File: src/rtl/pipe_hazard_scoreboard.sv
// pipe_hazard_scoreboard: hazard detection and operand forwarding for the ID stage.
// Tracks one destination record per in-flight stage after ID (1=EX, 2=MEM, ...),
// picks the youngest writer of each source operand as its forward source, and
// stalls the front end while that youngest writer is a load whose result is not
// yet forwardable.
module pipe_hazard_scoreboard #(
  parameter int STAGES     = 3,
  parameter int LOAD_AVAIL = 2,
  parameter int REG_W      = 5,
  parameter int CNT_W      = 16,
  parameter int FW         = 3
) (
  input  logic             clock,
  input  logic             reset,
  input  logic             id_valid,
  input  logic             id_wreg,
  input  logic             id_load,
  input  logic [REG_W-1:0] id_rd,
  input  logic [REG_W-1:0] id_rs,
  input  logic [REG_W-1:0] id_rt,
  input  logic             id_use_rs,
  input  logic             id_use_rt,
  input  logic             ext_stall,
  output logic [FW-1:0]    fwda,
  output logic [FW-1:0]    fwdb,
  output logic             wpcir,
  output logic [CNT_W-1:0] stall_cnt
);

  // Parameter legality: an illegal configuration must not elaborate.
  if (STAGES < 2 || STAGES > 7) begin : g_chk_stages
    $fatal(1, "pipe_hazard_scoreboard: STAGES must be in 2..7");
  end
  if (LOAD_AVAIL < 1 || LOAD_AVAIL > STAGES) begin : g_chk_load_avail
    $fatal(1, "pipe_hazard_scoreboard: LOAD_AVAIL must be in 1..STAGES");
  end
  if ((1 << FW) <= STAGES) begin : g_chk_fw
    $fatal(1, "pipe_hazard_scoreboard: FW too narrow to encode every stage");
  end

  // In-flight records, index k = stage k after ID.
  logic [STAGES:1]            r_v;
  logic [STAGES:1]            r_wreg;
  logic [STAGES:1]            r_load;
  logic [STAGES:1][REG_W-1:0] r_rd;
  logic [CNT_W-1:0]           r_cnt;

  logic [FW-1:0] w_fwda;
  logic [FW-1:0] w_fwdb;
  logic          w_rs_haz;
  logic          w_rt_haz;
  logic          w_hazard;
  logic          w_insert;

  // Youngest-writer search per operand; the youngest match alone decides both
  // the forward source and whether that source is still an unfinished load.
  always_comb begin
    // NOTE: every combinational output gets a default first so no path can
    // leave it unassigned and infer a latch.
    w_fwda   = '0;
    w_fwdb   = '0;
    w_rs_haz = 1'b0;
    w_rt_haz = 1'b0;
    // Walk oldest to youngest so the last hit (smallest k) wins.
    for (int k = STAGES; k >= 1; k--) begin
      if (r_v[k] && r_wreg[k] && (r_rd[k] != '0) && (r_rd[k] == id_rs)) begin
        w_fwda   = FW'(k);
        w_rs_haz = r_load[k] && (k < LOAD_AVAIL);
      end
      if (r_v[k] && r_wreg[k] && (r_rd[k] != '0) && (r_rd[k] == id_rt)) begin
        w_fwdb   = FW'(k);
        w_rt_haz = r_load[k] && (k < LOAD_AVAIL);
      end
    end
    if (!id_use_rs) begin
      w_fwda   = '0;
      w_rs_haz = 1'b0;
    end
    if (!id_use_rt) begin
      w_fwdb   = '0;
      w_rt_haz = 1'b0;
    end
  end

  assign w_hazard  = id_valid & (w_rs_haz | w_rt_haz);
  assign w_insert  = id_valid & ~w_hazard;
  assign fwda      = w_fwda;
  assign fwdb      = w_fwdb;
  assign wpcir     = ~w_hazard & ~ext_stall;
  assign stall_cnt = r_cnt;

  // Valid bits and stall counter: freeze on ext_stall, bubble on hazard, else shift in ID.
  always_ff @(posedge clock or posedge reset) begin
    if (reset) begin
      r_v   <= '0;
      r_cnt <= '0;
    end else if (!ext_stall) begin
      for (int k = STAGES; k >= 2; k--) begin
        r_v[k] <= r_v[k-1];
      end
      r_v[1] <= w_insert;
      if (w_hazard && (r_cnt != '1)) begin
        r_cnt <= r_cnt + 1'b1;
      end
    end
  end

  // Record payload shifts alongside the valid bits.
  // NOTE: the payload has no reset; every use of it is gated by r_v, which is reset.
  always_ff @(posedge clock) begin
    if (!ext_stall) begin
      for (int k = STAGES; k >= 2; k--) begin
        r_wreg[k] <= r_wreg[k-1];
        r_load[k] <= r_load[k-1];
        r_rd[k]   <= r_rd[k-1];
      end
      r_wreg[1] <= id_wreg & w_insert;
      r_load[1] <= id_load & w_insert;
      r_rd[1]   <= id_rd;
    end
  end

endmodule

File: config.mk
export PLATFORM = asap7
export DESIGN_NAME = pipe_hazard_scoreboard
export DESIGN_NICKNAME = d
export VERILOG_FILES = /design/src/rtl/pipe_hazard_scoreboard.sv
export SDC_FILE = /design/constraint.sdc
export NUM_CORES = 1
export LEC_CHECK = 0
export ABC_AREA = 1
export ABC_CLOCK_PERIOD_IN_PS = 570
export CORE_MARGIN = 0.5
export CORE_UTILIZATION = 55
export CORNER = TC
export DETAILED_ROUTE_END_ITERATION = 10
export DONT_BUFFER_PORTS = 1
export PLACE_DENSITY = 0.82
export SLEW_MARGIN = 20
export SYNTH_ARGS = -nofsm -noshare
export SYNTH_HDL_FRONTEND = slang
export SYNTH_SLANG_ARGS = --single-unit
File: constraint.sdc
# times in ps, capacitances in fF
create_clock -name clock -period 570 [get_ports clock]
set_input_delay 57 -clock clock [delete_from_list [all_inputs] [get_ports clock]]
set_output_delay 57 -clock clock [all_outputs]
set_load 1 [all_outputs]
File: asap7_excerpts/config.mk
# Excerpt of asap7/config.mk
# A value set with ?= is a default, which the design's own settings replace.
export DONT_USE_CELLS          = *x1p*_ASAP7* *xp*_ASAP7*
export DONT_USE_CELLS          += SDF* ICG*
export PLACE_DENSITY ?= 0.60
export MIN_ROUTING_LAYER       ?= M2
export MIN_CLK_ROUTING_LAYER   ?= M4
export MAX_ROUTING_LAYER       ?= M7
File: asap7_excerpts/tech.lef
# Excerpt of asap7/lef/asap7_tech_1x_201209.lef
LAYER M2
  TYPE ROUTING ;
  DIRECTION HORIZONTAL ;
  WIDTH 0.018 ;
  PITCH 0.045 0.036 ;
END M2
LAYER M3
  TYPE ROUTING ;
  DIRECTION VERTICAL ;
  PITCH 0.036 ;
  WIDTH 0.018 ;
END M3
LAYER M4
  TYPE ROUTING ;
  DIRECTION HORIZONTAL ;
  PITCH 0.048 ;
  WIDTH 0.024 ;
END M4
LAYER M5
  TYPE ROUTING ;
  DIRECTION VERTICAL ;
  PITCH 0.048 ;
  WIDTH 0.024 ;
END M5
LAYER M6
  TYPE ROUTING ;
  DIRECTION HORIZONTAL ;
  PITCH 0.064 ;
  WIDTH 0.032 ;
END M6
LAYER M7
  TYPE ROUTING ;
  DIRECTION VERTICAL ;
  PITCH 0.064 ;
  WIDTH 0.032 ;
  TYPE ROUTING ;
  DIRECTION VERTICAL ;
END M7
# Excerpt of asap7/lef/asap7sc7p5t_28_R_1x_220121a.lef
SITE asap7sc7p5t
  CLASS CORE ;
  SIZE 0.054 BY 0.270 ;
END asap7sc7p5t
File: asap7_excerpts/setRC.tcl
# Excerpt of asap7/setRC.tcl
# Resistance in kohm and capacitance in fF, per um of wire. Final timing uses extracted values instead.
set_layer_rc -layer M2 -resistance 4.62311E-02 -capacitance 1.84542E-01
set_layer_rc -layer M3 -resistance 3.63251E-02 -capacitance 1.53955E-01
set_layer_rc -layer M4 -resistance 2.03083E-02 -capacitance 1.89434E-01
set_layer_rc -layer M5 -resistance 1.93005E-02 -capacitance 1.71593E-01
set_layer_rc -layer M6 -resistance 1.18619E-02 -capacitance 1.76146E-01
set_layer_rc -layer M7 -resistance 1.25311E-02 -capacitance 1.47030E-01
set_wire_rc -signal -resistance 3.23151E-02 -capacitance 1.73323E-01
set_wire_rc -clock -resistance 5.13971E-02 -capacitance 1.44549E-01
File: asap7_excerpts/cells.lib
/* Parts of the Liberty data used for synthesis and timing (excerpt, values as in the source). It
   holds, for a selection of cell families, the type with the most total area after synthesis (run
   1). Some cells of the worst setup path after synthesis (run 1) are included. Some of that path's
   arcs have their delay table, with only the index points near the path's slews and loads. Units
   and nominal conditions, the same in each file, are given once. Everything else is left out. */
/* asap7/lib/NLDM/asap7sc7p5t_AO_RVT_TT_nldm_211120.lib.gz */
library (asap7sc7p5t_AO_RVT_TT_nldm_211120) {
  delay_model : table_lookup;
  capacitive_load_unit (1,ff);
  leakage_power_unit : "1pW";
  time_unit : "1ps";
  voltage_unit : "1V";
  input_threshold_pct_fall : 50;
  input_threshold_pct_rise : 50;
  nom_temperature : 25;
  nom_voltage : 0.7;
  output_threshold_pct_fall : 50;
  output_threshold_pct_rise : 50;
  slew_lower_threshold_pct_fall : 10;
  slew_lower_threshold_pct_rise : 10;
  slew_upper_threshold_pct_fall : 90;
  slew_upper_threshold_pct_rise : 90;
  operating_conditions (PVT_0P7V_25C) {
    process : 1;
    temperature : 25;
    voltage : 0.7;
  }
  lu_table_template (delay_template_7x7_x1) {
    variable_1 : input_net_transition;
    variable_2 : total_output_net_capacitance;
  }
  cell (AOI21x1_ASAP7_75t_R) {
    area : 0.11664;
    pin (Y) {
      direction : output;
      function : "(!A1 * !B) + (!A2 * !B)";
      timing () {
        related_pin : "A2";
        timing_sense : negative_unate;
        timing_type : combinational;
        cell_fall (delay_template_7x7_x1) {
          index_1 ("10, 20");
          index_2 ("1.44, 2.88");
          values ( \
            "11.1392, 15.2868", \
            "13.3614, 17.7008" \
          );
        }
      }
    }
    pin (A1) {
      direction : input;
      capacitance : 1.11252;
      rise_capacitance : 1.09883;
      fall_capacitance : 1.11252;
    }
    pin (A2) {
      direction : input;
      capacitance : 0.963289;
      rise_capacitance : 0.963289;
      fall_capacitance : 0.962465;
    }
    pin (B) {
      direction : input;
      capacitance : 1.13437;
      rise_capacitance : 1.13437;
      fall_capacitance : 1.1324;
    }
  }
}
/* asap7/lib/NLDM/asap7sc7p5t_INVBUF_RVT_TT_nldm_220122.lib.gz */
library (asap7sc7p5t_INVBUF_RVT_TT_nldm_211120) {
  lu_table_template (delay_template_7x7_x1) {
    variable_1 : input_net_transition;
    variable_2 : total_output_net_capacitance;
  }
  cell (BUFx12f_ASAP7_75t_R) {
    area : 0.26244;
    pin (Y) {
      direction : output;
      function : "A";
      timing () {
        related_pin : "A";
        timing_sense : positive_unate;
        timing_type : combinational;
        cell_rise (delay_template_7x7_x1) {
          index_1 ("20, 40");
          index_2 ("5.76, 11.52");
          values ( \
            "20.194, 22.7676", \
            "25.062, 27.7024" \
          );
        }
      }
    }
    pin (A) {
      direction : input;
      capacitance : 2.34288;
      rise_capacitance : 2.34288;
      fall_capacitance : 2.34141;
    }
  }
  cell (INVx3_ASAP7_75t_R) {
    area : 0.0729;
    pin (Y) {
      direction : output;
      function : "!A";
      timing () {
        related_pin : "A";
        timing_sense : negative_unate;
        timing_type : combinational;
        cell_fall (delay_template_7x7_x1) {
          index_1 ("40, 80");
          index_2 ("1.44, 2.88");
          values ( \
            "10.9016, 14.5221", \
            "14.0775, 19.1248" \
          );
        }
      }
    }
    pin (A) {
      direction : input;
      capacitance : 1.76686;
      rise_capacitance : 1.76574;
      fall_capacitance : 1.76686;
    }
  }
}
/* asap7/lib/NLDM/asap7sc7p5t_SEQ_RVT_TT_nldm_220123.lib */
library (asap7sc7p5t_SEQ_RVT_TT_nldm_220123) {
  lu_table_template (delay_template_7x7) {
    variable_1 : input_net_transition;
    variable_2 : total_output_net_capacitance;
  }
  cell (DFFASRHQNx1_ASAP7_75t_R) {
    area : 0.37908;
    leakage_power () {
      value : 288.555;
    }
    pin (QN) {
      direction : output;
      function : "IQN";
      timing () {
        related_pin : "CLK";
        timing_sense : non_unate;
        timing_type : rising_edge;
        cell_rise (delay_template_7x7) {
          index_1 ("5, 10");
          index_2 ("2.88, 5.76");
          values ( \
            "65.0016, 79.1087", \
            "66.7304, 80.8384" \
          );
        }
      }
    }
    pin (CLK) {
      direction : input;
      capacitance : 0.462899;
      rise_capacitance : 0.462899;
      fall_capacitance : 0.461096;
    }
    pin (D) {
      direction : input;
      capacitance : 0.561679;
      rise_capacitance : 0.561679;
      fall_capacitance : 0.558755;
    }
    pin (RESETN) {
      direction : input;
      capacitance : 0.73979;
      rise_capacitance : 0.73979;
      fall_capacitance : 0.737324;
    }
    pin (SETN) {
      direction : input;
      capacitance : 1.07945;
      rise_capacitance : 1.07724;
      fall_capacitance : 1.07945;
    }
    ff (IQN,IQNN) {
      clear : "!SETN";
      clocked_on : "CLK";
      next_state : "!D";
      preset : "!RESETN";
    }
  }
}
/* asap7/lib/NLDM/asap7sc7p5t_SIMPLE_RVT_TT_nldm_211120.lib.gz */
library (asap7sc7p5t_SIMPLE_RVT_TT_nldm_211120) {
  lu_table_template (delay_template_7x7_x1) {
    variable_1 : input_net_transition;
    variable_2 : total_output_net_capacitance;
  }
  cell (NAND3x2_ASAP7_75t_R) {
    area : 0.2916;
    pin (Y) {
      direction : output;
      function : "(!A) + (!B) + (!C)";
      timing () {
        related_pin : "A";
        timing_sense : negative_unate;
        timing_type : combinational;
        cell_rise (delay_template_7x7_x1) {
          index_1 ("20, 40");
          index_2 ("1.44, 2.88, 5.76, 11.52");
          values ( \
            "15.0663, 18.3944, 24.4955, 36.3726", \
            "19.9792, 24.3837, 31.6093, 43.3951" \
          );
        }
      }
    }
    pin (A) {
      direction : input;
      capacitance : 2.64384;
      rise_capacitance : 2.63564;
      fall_capacitance : 2.64384;
    }
    pin (B) {
      direction : input;
      capacitance : 2.58437;
      rise_capacitance : 2.58437;
      fall_capacitance : 2.48256;
    }
    pin (C) {
      direction : input;
      capacitance : 2.38467;
      rise_capacitance : 2.38467;
      fall_capacitance : 2.26772;
    }
  }
  cell (NOR2x2_ASAP7_75t_R) {
    area : 0.1458;
    leakage_power () {
      value : 164.126;
    }
    pin (Y) {
      direction : output;
      function : "(!A * !B)";
      timing () {
        related_pin : "A";
        timing_sense : negative_unate;
        timing_type : combinational;
        cell_rise (delay_template_7x7_x1) {
          index_1 ("10, 20, 40");
          index_2 ("1.44, 2.88, 5.76");
          values ( \
            "10.9319, 13.8412, 19.5567", \
            "13.3093, 16.5588, 22.3175", \
            "16.4824, 20.3832, 27.1956" \
          );
        }
      }
    }
    pin (A) {
      direction : input;
      capacitance : 1.93079;
      rise_capacitance : 1.86264;
      fall_capacitance : 1.93079;
    }
    pin (B) {
      direction : input;
      capacitance : 2.05083;
      rise_capacitance : 2.05083;
      fall_capacitance : 2.04352;
    }
  }
  cell (XOR2x2_ASAP7_75t_R) {
    area : 0.16038;
    leakage_power () {
      value : 239.295;
    }
    pin (Y) {
      direction : output;
      function : "(A * !B) + (!A * B)";
    }
    pin (A) {
      direction : input;
      capacitance : 0.920837;
      rise_capacitance : 0.839147;
      fall_capacitance : 0.920837;
    }
    pin (B) {
      direction : input;
      capacitance : 0.972031;
      rise_capacitance : 0.972031;
      fall_capacitance : 0.964337;
    }
  }
}
# == Yosys cells after proc, flatten, opt, wreduce, memory -nomap -nowiden ==
# Index checks and enable logic that the tools add are counted.
# Widths: inputs -> output; s select.
# totals
mem_bits_rw,0
wordCells,52
memories,0
latch_bits,0
regBits,38
romBits,0
# classes
addsub,1
multipliers,0
div,0
bitwise_logic,8
muxes,12
eq_ne,7
reduce_logical,17
n_shift,0
n_lt_le_gt_ge,0
# ops
operator,n
$eq 5x5->1,6
$add 16x1->16 const B,1
$ne 16x16->1 const B,1
$reduce_bool 5->1,3
$logic_and 1x1->1,13
$mux 3,4
$mux 2,4
$and 1x1->1,5
$mux 1,4
$not 1->1,2
$reduce_and 2->1,1
$or 1x1->1,1

# == Longest topological paths before layout ==
# Gate-level depths: netlist (run 1).
# logic_depth
depth_word,10
mapped_depth,12
mapped_depth_nobuf,10

# == Worst setup path after synthesis (run 1) ==
# Ideal clock, no wire load.
# synth_timing
kind,register to register
startpoint,register r_cnt[0] (netlist: stall_cnt[0])
endpoint,register r_cnt[7] (netlist: stall_cnt[7])
path_stages_with_launch,12
t_required_ps,551.0
setup_slack_ps,258.7
period_less_slack_ps,311.3
path_buffers,1
arrival_ps,292.3
setup_time_ps,19.0
path_cell_list,DFFASRHQNx1 -> NOR2x2 -> NAND3x2 -> NOR2x2 -> NAND3x2 -> NOR2x2 -> NAND2x2 -> INVx3 -> NOR2x2 -> BUFx12f -> AOI21x1 -> NOR2x2
# synth_via
elab_chain_cells,3
# synth_lines
element,line,source
start: declaration,46,logic [CNT_W-1:0] r_cnt;
start signal: assignment,103,r_cnt <= r_cnt + 1'b1;
"parallel branches: the longest is 3 deep, another holds $add 16x1->16",n/a,
# Several ways; the timed one is not identified.
# A chain may end at the register's enable or synchronous reset.

# == Worst setup path in the final report (run 1) ==
# layout_timing
startpoint,register r_rd[2] in the netlist's numbering
endpoint,output port wpcir
# layout_via
elab_chain_cells,9
# layout_lines
element,line,source
start: declaration,45,logic [STAGES:1][REG_W-1:0] r_rd;
start signal: indexed assignment,115,r_rd[k] <= r_rd[k-1];
$reduce_bool 5->1,"66, 70",
$logic_and 1x1->1,"66, 70",
$logic_and 1x1->1 (on tied branches),"66, 70",
$mux 1 (on tied branches),"66, 70",
$mux 1 (on tied branches),"75, 79",
$or 1x1->1 (*),85,assign w_hazard = id_valid & (w_rs_haz | w_rt_haz);
$and 1x1->1 (*),85,
$not 1->1 (*),89,assign wpcir = ~w_hazard & ~ext_stall;
$and 1x1->1 (*),89,
end: declaration,26,"output logic wpcir,"
# Every way passes the cells marked *; elsewhere a longest branch is shown, timed or not.

# == Use of the excerpt's cells after synthesis (run 1) ==
# synth_cell_usage
lib_cell,n,area_um2
DFFASRHQNx1,19,7.203
XOR2x2,34,5.453
NOR2x2,25,3.645
AOI21x1,16,1.866
NAND3x2,3,0.875
BUFx12f,2,0.525
INVx3,6,0.437
types not in the excerpt (30),180,21.141
all cells,285,41.145

# == Slew, load and delay along the worst setup path after synthesis (run 1) ==
# Ideal clock, no wire load.
# synth_path_start
kind,register to register
launch_clock_arrival_ps,0.0
# synth_path_arcs
lib_cell,pins,edge_in_out,input_transition_ps,fanout,load_fF,arc_delay_ps,out_arrival_ps
DFFASRHQNx1,CLK to QN,rise to rise,0.0,4,4.29,70.2,70.2
NOR2x2,A to Y,rise to fall,51.1,3,4.15,26.9,97.1
NAND3x2,A to Y,fall to rise,28.4,3,3.90,23.2,120.4
NOR2x2,A to Y,rise to fall,31.2,4,5.16,23.9,144.2
NAND3x2,A to Y,fall to rise,26.9,4,4.69,24.5,168.8
NOR2x2,B to Y,rise to fall,34.0,2,2.96,18.5,187.3
NAND2x2,B to Y,fall to rise,19.0,5,7.88,26.7,214.0
INVx3,A to Y,rise to fall,42.8,1,1.93,12.4,226.3
NOR2x2,A to Y,fall to rise,13.6,3,4.27,17.6,243.9
BUFx12f,A to Y,rise to rise,24.9,10,10.30,23.4,267.3
AOI21x1,A2 to Y,rise to fall,13.3,1,1.93,13.3,280.7
NOR2x2,A to Y,fall to rise,22.1,1,0.56,11.6,292.3
# synth_capture
arrival_ps,292.3
t_required_ps,551.0
setup_slack_ps,258.7

==> metrics.txt, run 1 <==
Setup Crit Path Kind=reg2out; gr usage total=9.311%; GPL Wtd Cong=0.5435; Lkg Pwr=33.26 nW; Crit-path slowest cell=DFFHQNx1; placed cell area=42.12 um2; r2r worst-path depth=9; drt drc=0; crit path to=wpcir; main flop type after synthesis=DFFHQNx1; vias in the first global route=2235; post-DR vias/cell=6.341; Die H=9.649 um; asr flop ratio synth=50.00%; Layout area overhead=5.138%; clk slew on worst S/H paths=38 ps; flop2flop setup slack=203 ps; Mapped Area=41.15 um2; CP max FO=7; max_slew headroom=38.88%; largest net degree at the start of global routing=39; post-synthesis sequential area ratio=30.97%; Startpoint Class=flip-flop; total number of vias=2327; nets@finish=327; Fin Clk Skew=6.459 ps; Yosys reg bits=38; area share of the largest cell type after synthesis=17.51%; Sink Count=38; CTS root buf=BUFx2; Area contributors post-synth=DFFASRHQNx1 18%, DFFHQNx1 13%, XOR2x2 13%, NOR2x2 8.9%, NOR2x1 6.0%; Highest Signal Layer=M5; reg2reg end=stall_cnt[12]; M2 wire length=252 um; WP depth=6; Final Max Tran Viols=0; CP endpoint kind=output port; Filler cells=386; wire length on M3=316 um; Worst path max stage delay=89 ps; Ports=46; FF+latch area=12.74 um2; Final Critical Period=370.2 ps; Critical R2R Launch=r_rd[1]; Post-synth top cells=34 x XOR2x2, 28 x NOR2x1, 25 x NOR2x2; remaining antenna violation count=0; YS warnings=1; Clk Latency, worst-skew pair=55 ps; Post-Synthesis Cells=285; Power Dens Cells=3740 nW/um2; CTS Buffer Depth=2; row count=31; Synth area leader=DFFASRHQNx1; DRT Wirelength=655 um; CP Cell Sequence=XOR2x2 -> NAND2x1 -> NOR3x1 -> NAND3x1 -> AOI21x1 -> NOR2x2; Initial Util=57.25%; Finish-stage setup viols=0; drt pass-1 iters=4; status=completed; Fmax achieved=2701 MHz; final hold slack=3.434 ps; CTS H-tree lvls=2; CP required=513 ps; CTS tree=done; worst-margin pin slew=195.6 ps; HP Class=in2reg; Yosys cell types=37; cts bufs inserted=5; CP Launch Point=r_rd[2]; Buf/Inv on CP=0; Die X=9.649 um; worst setup margin=199.8 ps; total die area=93.10 um2; unrepaired setup endpoints after global routing=false; fin area=43.26 um2; cell with the most instances after synthesis=XOR2x2; pre-CTS setup slack=204.5 ps; final worst-path cycle share=64.95%; # Max-Cap Violations=0; port bufs=0; post-DP HPWL=517.2 um; routed len/inst=1.785 um; ratio of cells with drive above 1 in the final layout=40.00%; Core Area=71.86 um2; Crit path arrival time=313 ps; Hold Vio Cnt, Final=0; Syn Area/Cell=0.1444 um2; routed wl M4=61 um; worst vdd ir=0.001095 V; initial drt markers=25; multi-input logic area=24.79 um2; post-CTS setup buffer count=0; Ant. Diodes=0; crit-path leading delay family=flip-flops; Congestion Overflow GR=0; setup tns final=0 ps; first-pass GRT wire length=1053 um
[registers in the layout, summed over array words and instances (netlist names)]
signal / cells
r_wreg: 3
stall_cnt: 16
r_load: 1
r_rd: 15
r_v: 3
[cell usage in the layout, fill, tap and decap left out, types with 7 or more instances in the layout]
| cell type | n |
|---|---|
| INVx3 | 8 |
| BUFx2 | 12 |
| INVx2 | 8 |
| NOR2x2 | 25 |
| TIEHIx1 | 19 |
| XNOR2x2 | 13 |
| DFFHQNx1 | 19 |
| XOR2x2 | 34 |
| AND2x2 | 7 |
| AOI21x1 | 16 |
| AO21x1 | 17 |
| INVx1 | 22 |
| DFFASRHQNx1 | 19 |
| NOR2x1 | 28 |
| NAND2x1 | 8 |
| NAND3x1 | 10 |
[through the flow]
| step | util (%) | total power [mW] | std cells |
|---|---|---|---|
| after floorplan | - | 0.1223 | 304 |
| after global placement | 58.61 | 0.1218 | 352 |
| after detailed placement | 58.61 | 0.1225 | 352 |
| after CTS | 59.89 | 0.1617 | 364 |
| after global routing | 60.19 | 0.1661 | 367 |
| final | 60.19 | 0.1618 | 367 |
[worst reg2reg max path, stage delays in order (launching register included)]
cell      delay [ps]
DFFHQNx1          89
AND2x4            33
INVx2              7
OAI21x1           19
INVx2             19
NAND3x1           27
AOI21x1           38
NAND3x2           75
NOR2x2            32
NOR2x2            13
[kinds of logic (layout without fill, tap and decap cells)]
| family | after synthesis | in the layout | synth area share [%] |
|---|---|---|---|
| AO/OA/AOI/OAI | 45 | 45 | 11.62 |
| XOR/XNOR | 47 | 47 | 18.32 |
| buffers and inverters | 50 | 51 | 8.575 |
| flip-flops | 38 | 38 | 30.97 |
| other | 2 | 21 | 0.2126 |
| AND/OR/NAND/NOR | 103 | 103 | 30.30 |
[metal layers]
layer,vias up,GRT usage (%)
M1,903,-
M2,1276,20.87
M3,119,18.24
M4,29,4.089
M5,0,2.314
M6,0,0
M7,-,0
[how the worst min path moves through the flow]
stage | cells past startpoint | startpoint | endpoint | slack (ps)
floorplan | 1 | stall_cnt[3] | stall_cnt[3] | 59
global placement | 1 | stall_cnt[3] | stall_cnt[3] | 62
detailed placement | 1 | stall_cnt[3] | stall_cnt[3] | 62
CTS | 1 | id_rd[2] | r_rd[2] | 0.2
global route | 1 | ext_stall | r_rd[7] | 1
finish | 1 | ext_stall | r_rd[7] | 3
[cell type report]
| class | count | share of cell area (%) |
|---|---|---|
| inverters | 36 | 4.314 |
| clock buffers | 6 | 1.112 |
| tie cells | 21 | 2.123 |
| repair buffers | 7 | 1.180 |
| flip-flops and latches | 38 | 29.46 |
| clock inverters | 2 | 0.3370 |
| well taps | 62 | 4.179 |
| multi-input cells | 195 | 57.30 |
[repair_timing]
| item | in CTS | in global routing |
|---|---|---|
| hold endpoints to repair | 4 | 3 |
| hold buffers | 4 | 3 |
| gates resized for setup | 0 | 0 |
[power breakdown]
group	internal [mW]	switching, mW
Clock	0.0136	0.0274
Sequential	0.0720	0.00856
Combinational	0.0234	0.0169
(Power assumes the default switching activity.)
==> run 2, diff against run 1 <==
- ABC_AREA: 1 -> 0
- ABC_CLOCK_PERIOD_IN_PS: 570 -> 300
- PLACE_DENSITY: 0.82 -> 0.85
- clock period: 570 -> 300 ps (I/O delays scaled with it)
==> metrics.txt, run 2 <==
Ports=46; pre-CTS setup slack=10.34 ps; setup tns final=-266.4 ps; worst-margin pin slew=160.7 ps; Die X=8.914 um; total die area=79.46 um2; placed cell count=331; Worst path max stage delay=70 ps; CP required=270 ps; max_slew headroom=49.78%; asr flop ratio synth=50.00%; Fmax achieved=3093 MHz; HP Class=in2reg; post-DP HPWL=473 um; vias in the first global route=2311; CTS H-tree lvls=2; multi-input logic area=19.38 um2; Post-synth top cells=36 x INVx1, 20 x XOR2x2, 19 x DFFASRHQNx1, 19 x DFFHQNx1, 17 x AND2x2; crit-path leading delay family=flip-flops; CP max FO=4; post-synthesis sequential area ratio=36.99%; worst setup margin=-23.36 ps; Yosys reg bits=38; YS warnings=1; Fin Clk Skew=7.071 ps; CP endpoint kind=output port; clk slew on worst S/H paths=39 ps; status=finished with violations; M2 wire length=220 um; Layout area overhead=19.76%; # Max-Cap Violations=0; Startpoint Class=flip-flop; final worst-path cycle share=107.8%; area share of the largest cell type after synthesis=20.91%; cell with the most instances after synthesis=INVx1; Ant. Diodes=0; Lkg Pwr=35.84 nW; CTS Buffer Depth=2; Setup Crit Path Kind=reg2out; Final Critical Period=323.4 ps; Initial Util=56.20%; Sink Count=38; DRT Wirelength=674 um; first-pass GRT wire length=1085 um; Congestion Overflow GR=0; remaining antenna violation count=0; routed wl M4=78 um; Crit path arrival time=293 ps; drt drc=0; Filler cells=286; largest net degree at the start of global routing=25; commonest non-fill, non-tap cell in the layout=INVx1; Clk Latency, worst-skew pair=56 ps; main flop type after synthesis=DFFHQNx1; fin area=41.26 um2; initial drt markers=42; CTS tree=done; Hold Vio Cnt, Final=0; FF+latch area=12.77 um2; Area contributors post-synth=DFFASRHQNx1 21%, DFFHQNx1 16%, XOR2x2 9.3%, XNOR2x2 5.1%, INVx1 4.6%; Finish-stage setup viols=21; drt pass-1 iters=3; Crit-path slowest cell=DFFHQNx1; ratio of cells with drive above 1 in the final layout=42.44%; cts bufs inserted=5; Mapped Area=34.45 um2; post-DR vias/cell=6.810; CP Cell Sequence=XNOR2x2 -> OR5x1 -> BUFx3 -> NOR2x2 -> BUFx3 -> AO21x1; wire length on M3=342 um; Largest register FFs=16; Buf/Inv on CP=2; Synth area leader=DFFASRHQNx1; Highest Signal Layer=M5; commonest cells after routing, fill and taps aside=36 x INVx1, 25 x BUFx3, 21 x BUFx2; Syn Area/Cell=0.1395 um2; fin cells=369; Die H=8.914 um; Post-Synthesis Cells=247; Core Area=61.31 um2; worst vdd ir=0.002813 V; failing checks=negative setup slack; Final Max Tran Viols=0; CTS root buf=BUFx2; Yosys cell types=32; nets@finish=333; unrepaired setup endpoints after global routing=true; most used cell, CP=BUFx3; port bufs=0; placed cell area=37.62 um2; gr usage total=11.10%; Power Dens Cells=8382 nW/um2; routed len/inst=1.827 um; total number of vias=2513; row count=29; GPL Wtd Cong=0.5678
## run 2: cell count changes after synthesis, sizes merged, moves of 9 or more
cell and delta:
NAND3 -13, OA21 +14, NOR2 -48, AO21 -9
OR4 +9, OA211 +9, XOR2 -14, AND2 +9
## run 2: layout make-up
class                   instances  area share [%]
clock buffers                   7           2.226
clock inverters                 1          0.1767
inverters                      36           3.816
multi-input cells             163           46.96
flip-flops and latches         38           30.95
well taps                      58           4.099
tie cells                      21           2.226
repair buffers                 45           9.541
## run 2: worst reg2reg max path: cells and delay by family (launching register included)
family | cells | stage delay, ps
simple gates | 2 | 62
xor+xnor | 2 | 62
compound gates | 1 | 38
flops | 1 | 70
buf+inv | 3 | 68
## run 2: what timing repair did
action	4_1_cts	5_1_grt
hold endpoints to repair	41	0
gates cloned	0	0
hold buffers	17	0
resized for setup	4	3
endpoints found under the setup margin	5	20
pin swaps	14	9
setup buffers	11	3
## run 2: path summary, 6_finish.rpt
check / slack [ps] / cells past startpoint / endpoint / start
worst max register to register: -19 / 8 / stall_cnt[1] / r_rd[2]
worst max-delay path: -23 / 6 / fwda[0] / r_rd[2]
min in group asynchronous: 8 / 2 / r_v[3] / reset
worst min-delay path: 4 / 3 / r_rd[4] / id_rd[4]
worst min register to register: 59 / 1 / r_wreg[3] / r_wreg[2]
max in group asynchronous: 261 / 2 / stall_cnt[3] / reset
## run 2: cell families (layout without fill, tap and decap cells)
logic type,count (synthesis),in the layout,share of synthesized area (%)
AOI/OAI and AO/OA,56,56,17.94
xor gates and xnor gates,39,39,18.49
buffers and inverters,44,89,6.686
DFF,38,38,36.99
other,2,21,0.2539
and+or+nand+nor,68,68,19.64
## run 2: metrics by stage
step	hold WS, ps	total power [mW]	utilization [%]
6_report	3.790	0.3459	67.30
3_3_place_gp	37.61	0.2289	61.36
2_1_floorplan	37.45	0.2233	-
3_5_place_dp	37.80	0.2302	61.36
4_1_cts	3.425	0.3442	66.90
5_1_grt	2.191	0.3545	67.30
## run 2: power by group
group          switching [mW]  total, mW  internal [mW]
clock network          0.0524      0.110         0.0573
logic                  0.0300     0.0770         0.0471
registers              0.0130      0.159          0.146
## run 2: metal layers
layer,track usage [%],up-vias
M3,23.02,176
M6,0,0
M4,3.263,41
M7,0,-
M2,23.98,1357
M5,3.730,0
M1,-,939
==> run 3, diff against run 2 <==
- PLACE_DENSITY: 0.85 -> not set
- PLACE_DENSITY_LB_ADDON: not set -> 0.05
==> metrics.txt, run 3 (same netlist as run 2, synthesis figures left out) <==
routed len/inst=1.751 um; total number of vias=2477; Fmax achieved=3102 MHz; Crit-path slowest cell=DFFHQNx1; # Max-Cap Violations=0; Filler cells=367; wire length on M3=285 um; status=finished with violations; GPL Wtd Cong=0.5645; drt pass-1 iters=4; unrepaired setup endpoints after global routing=true; CP required=270 ps; CP max FO=5; post-DP HPWL=471.3 um; Clk Latency, worst-skew pair=54 ps; Lkg Pwr=35.18 nW; Die X=8.914 um; first-pass GRT wire length=1042 um; largest net degree at the start of global routing=25; Initial Util=56.20%; Final Max Tran Viols=0; fin area=40.87 um2; worst setup margin=-22.35 ps; CTS H-tree lvls=2; Core Area=61.31 um2; Largest register FFs=16; post-DR vias/cell=6.695; placed cell area=37.97 um2; Ports=46; Crit path arrival time=292 ps; Finish-stage setup viols=15; worst-margin pin slew=167.5 ps; CTS tree=done; fin cells=370; flop2flop setup slack=-6 ps; M2 wire length=266 um; vias in the first global route=2205; Congestion Overflow GR=0; row count=29; cts bufs inserted=5; worst hold start=id_rd[0]; CP endpoint kind=output port; failing checks=negative setup slack; CTS root buf=BUFx2; final cell utilization of the core=66.66%; ratio of cells with drive above 1 in the final layout=41.99%; pre-CTS setup slack=8.039 ps; drt drc=0; Power Total=0.3134 mW; remaining antenna violation count=0; Final Critical Period=322.4 ps; total die area=79.46 um2; Worst path max stage delay=83 ps; clk slew on worst S/H paths=39 ps; Ant. Diodes=0; max_slew headroom=47.66%; Fin Clk Skew=5.641 ps; HP Class=in2reg; initial drt markers=36; Hold Vio Cnt, Final=0; Layout area overhead=18.62%; crit-path leading delay family=simple AND/OR/NAND/NOR gates; CTS Buffer Depth=2; Startpoint Class=flip-flop; placed cell count=335; Sink Count=38; commonest cells after routing, fill and taps aside=36 x INVx1, 26 x BUFx3, 21 x BUFx2; Die H=8.914 um; commonest non-fill, non-tap cell in the layout=INVx1; worst vdd ir=0.001671 V; Setup Crit Path Kind=reg2out; gr usage total=10.61%; port bufs=0; Critical R2R Launch=r_rd[1]; nets@finish=334; CP Cell Sequence=AND5x1 -> NOR3x1 -> AND4x1 -> AND2x2 -> OA211x2; DRT Wirelength=648 um; CP Launch Point=r_rd[6]; final worst-path cycle share=107.5%; routed wl M4=70 um; Buf/Inv on CP=0; Power Dens Cells=7668 nW/um2
run 3: cell types whose count changed in the layout (fill, tap and decap cells not counted), sizes merged:
cell  before  now
INV       37   38
run 3: final cells by class:
cell class                      instances  area (um2)  share of cell area [%]
Tie cell                               21      0.9185                   2.248
Clock buffer                            6      0.4811                   1.177
Inverter                               36       1.575                   3.853
Sequential cell                        38       12.74                   31.18
Timing Repair Buffer                   46       3.995                   9.775
Multi-Input combinational cell        163       19.32                   47.27
Tap cell                               58       1.691                   4.138
Clock inverter                          2      0.1458                  0.3568
run 3: final timing paths:
path / depth (start not counted) / to
min in group asynchronous: 2 / stall_cnt[9]
max in group asynchronous: 2 / stall_cnt[4]
setup reg to reg: 7 / stall_cnt[1]
hold reg to reg: 1 / r_wreg[3]
setup / recovery: 5 / fwda[1]
hold / removal: 3 / r_rd[0]
run 3: timing repair:
item / in CTS / in global routing
pin swaps: 9 / 3
endpoints found under the hold margin: 41 / 0
resized for setup: 3 / 2
hold buffers: 17 / 0
setup buffers: 8 / 2
setup endpoints to repair: 5 / 19
run 3: worst register-to-register path, delay by kind of cell, from the launching register on:
kind	cells	stage delay, ps
DFF	1	73
and+or+nand+nor	2	62
buffers and inverters	2	48
xor gates and xnor gates	2	65
AOI/OAI and AO/OA	1	40
run 3: per-stage QoR:
step | hold slack, ps | TNS (ps)
finish | 4.370 | -117.8
global route | 0.2971 | -238.1
CTS | 3.662 | -94.67
detailed placement | 37.67 | 0
global placement | 37.49 | 0
floorplan | 37.45 | 0
run 3: routing by layer:
layer / up-vias / share of wire (%) / track usage [%]
M1: 940 / - / -
M2: 1330 / 41 / 27.93
M3: 176 / 44 / 18.48
M4: 31 / 11 / 2.947
M5: 0 / 3.9 / 3.017
M6: 0 / 0 / 0
M7: - / 0 / 0
run 3: where the power goes:
group	internal [mW]	switching, mW	leakage [nW]
clock network	0.0259	0.0537	0.631
logic	0.0463	0.0279	26.5
registers	0.146	0.0138	8.01
total	0.218	0.0954	35.2
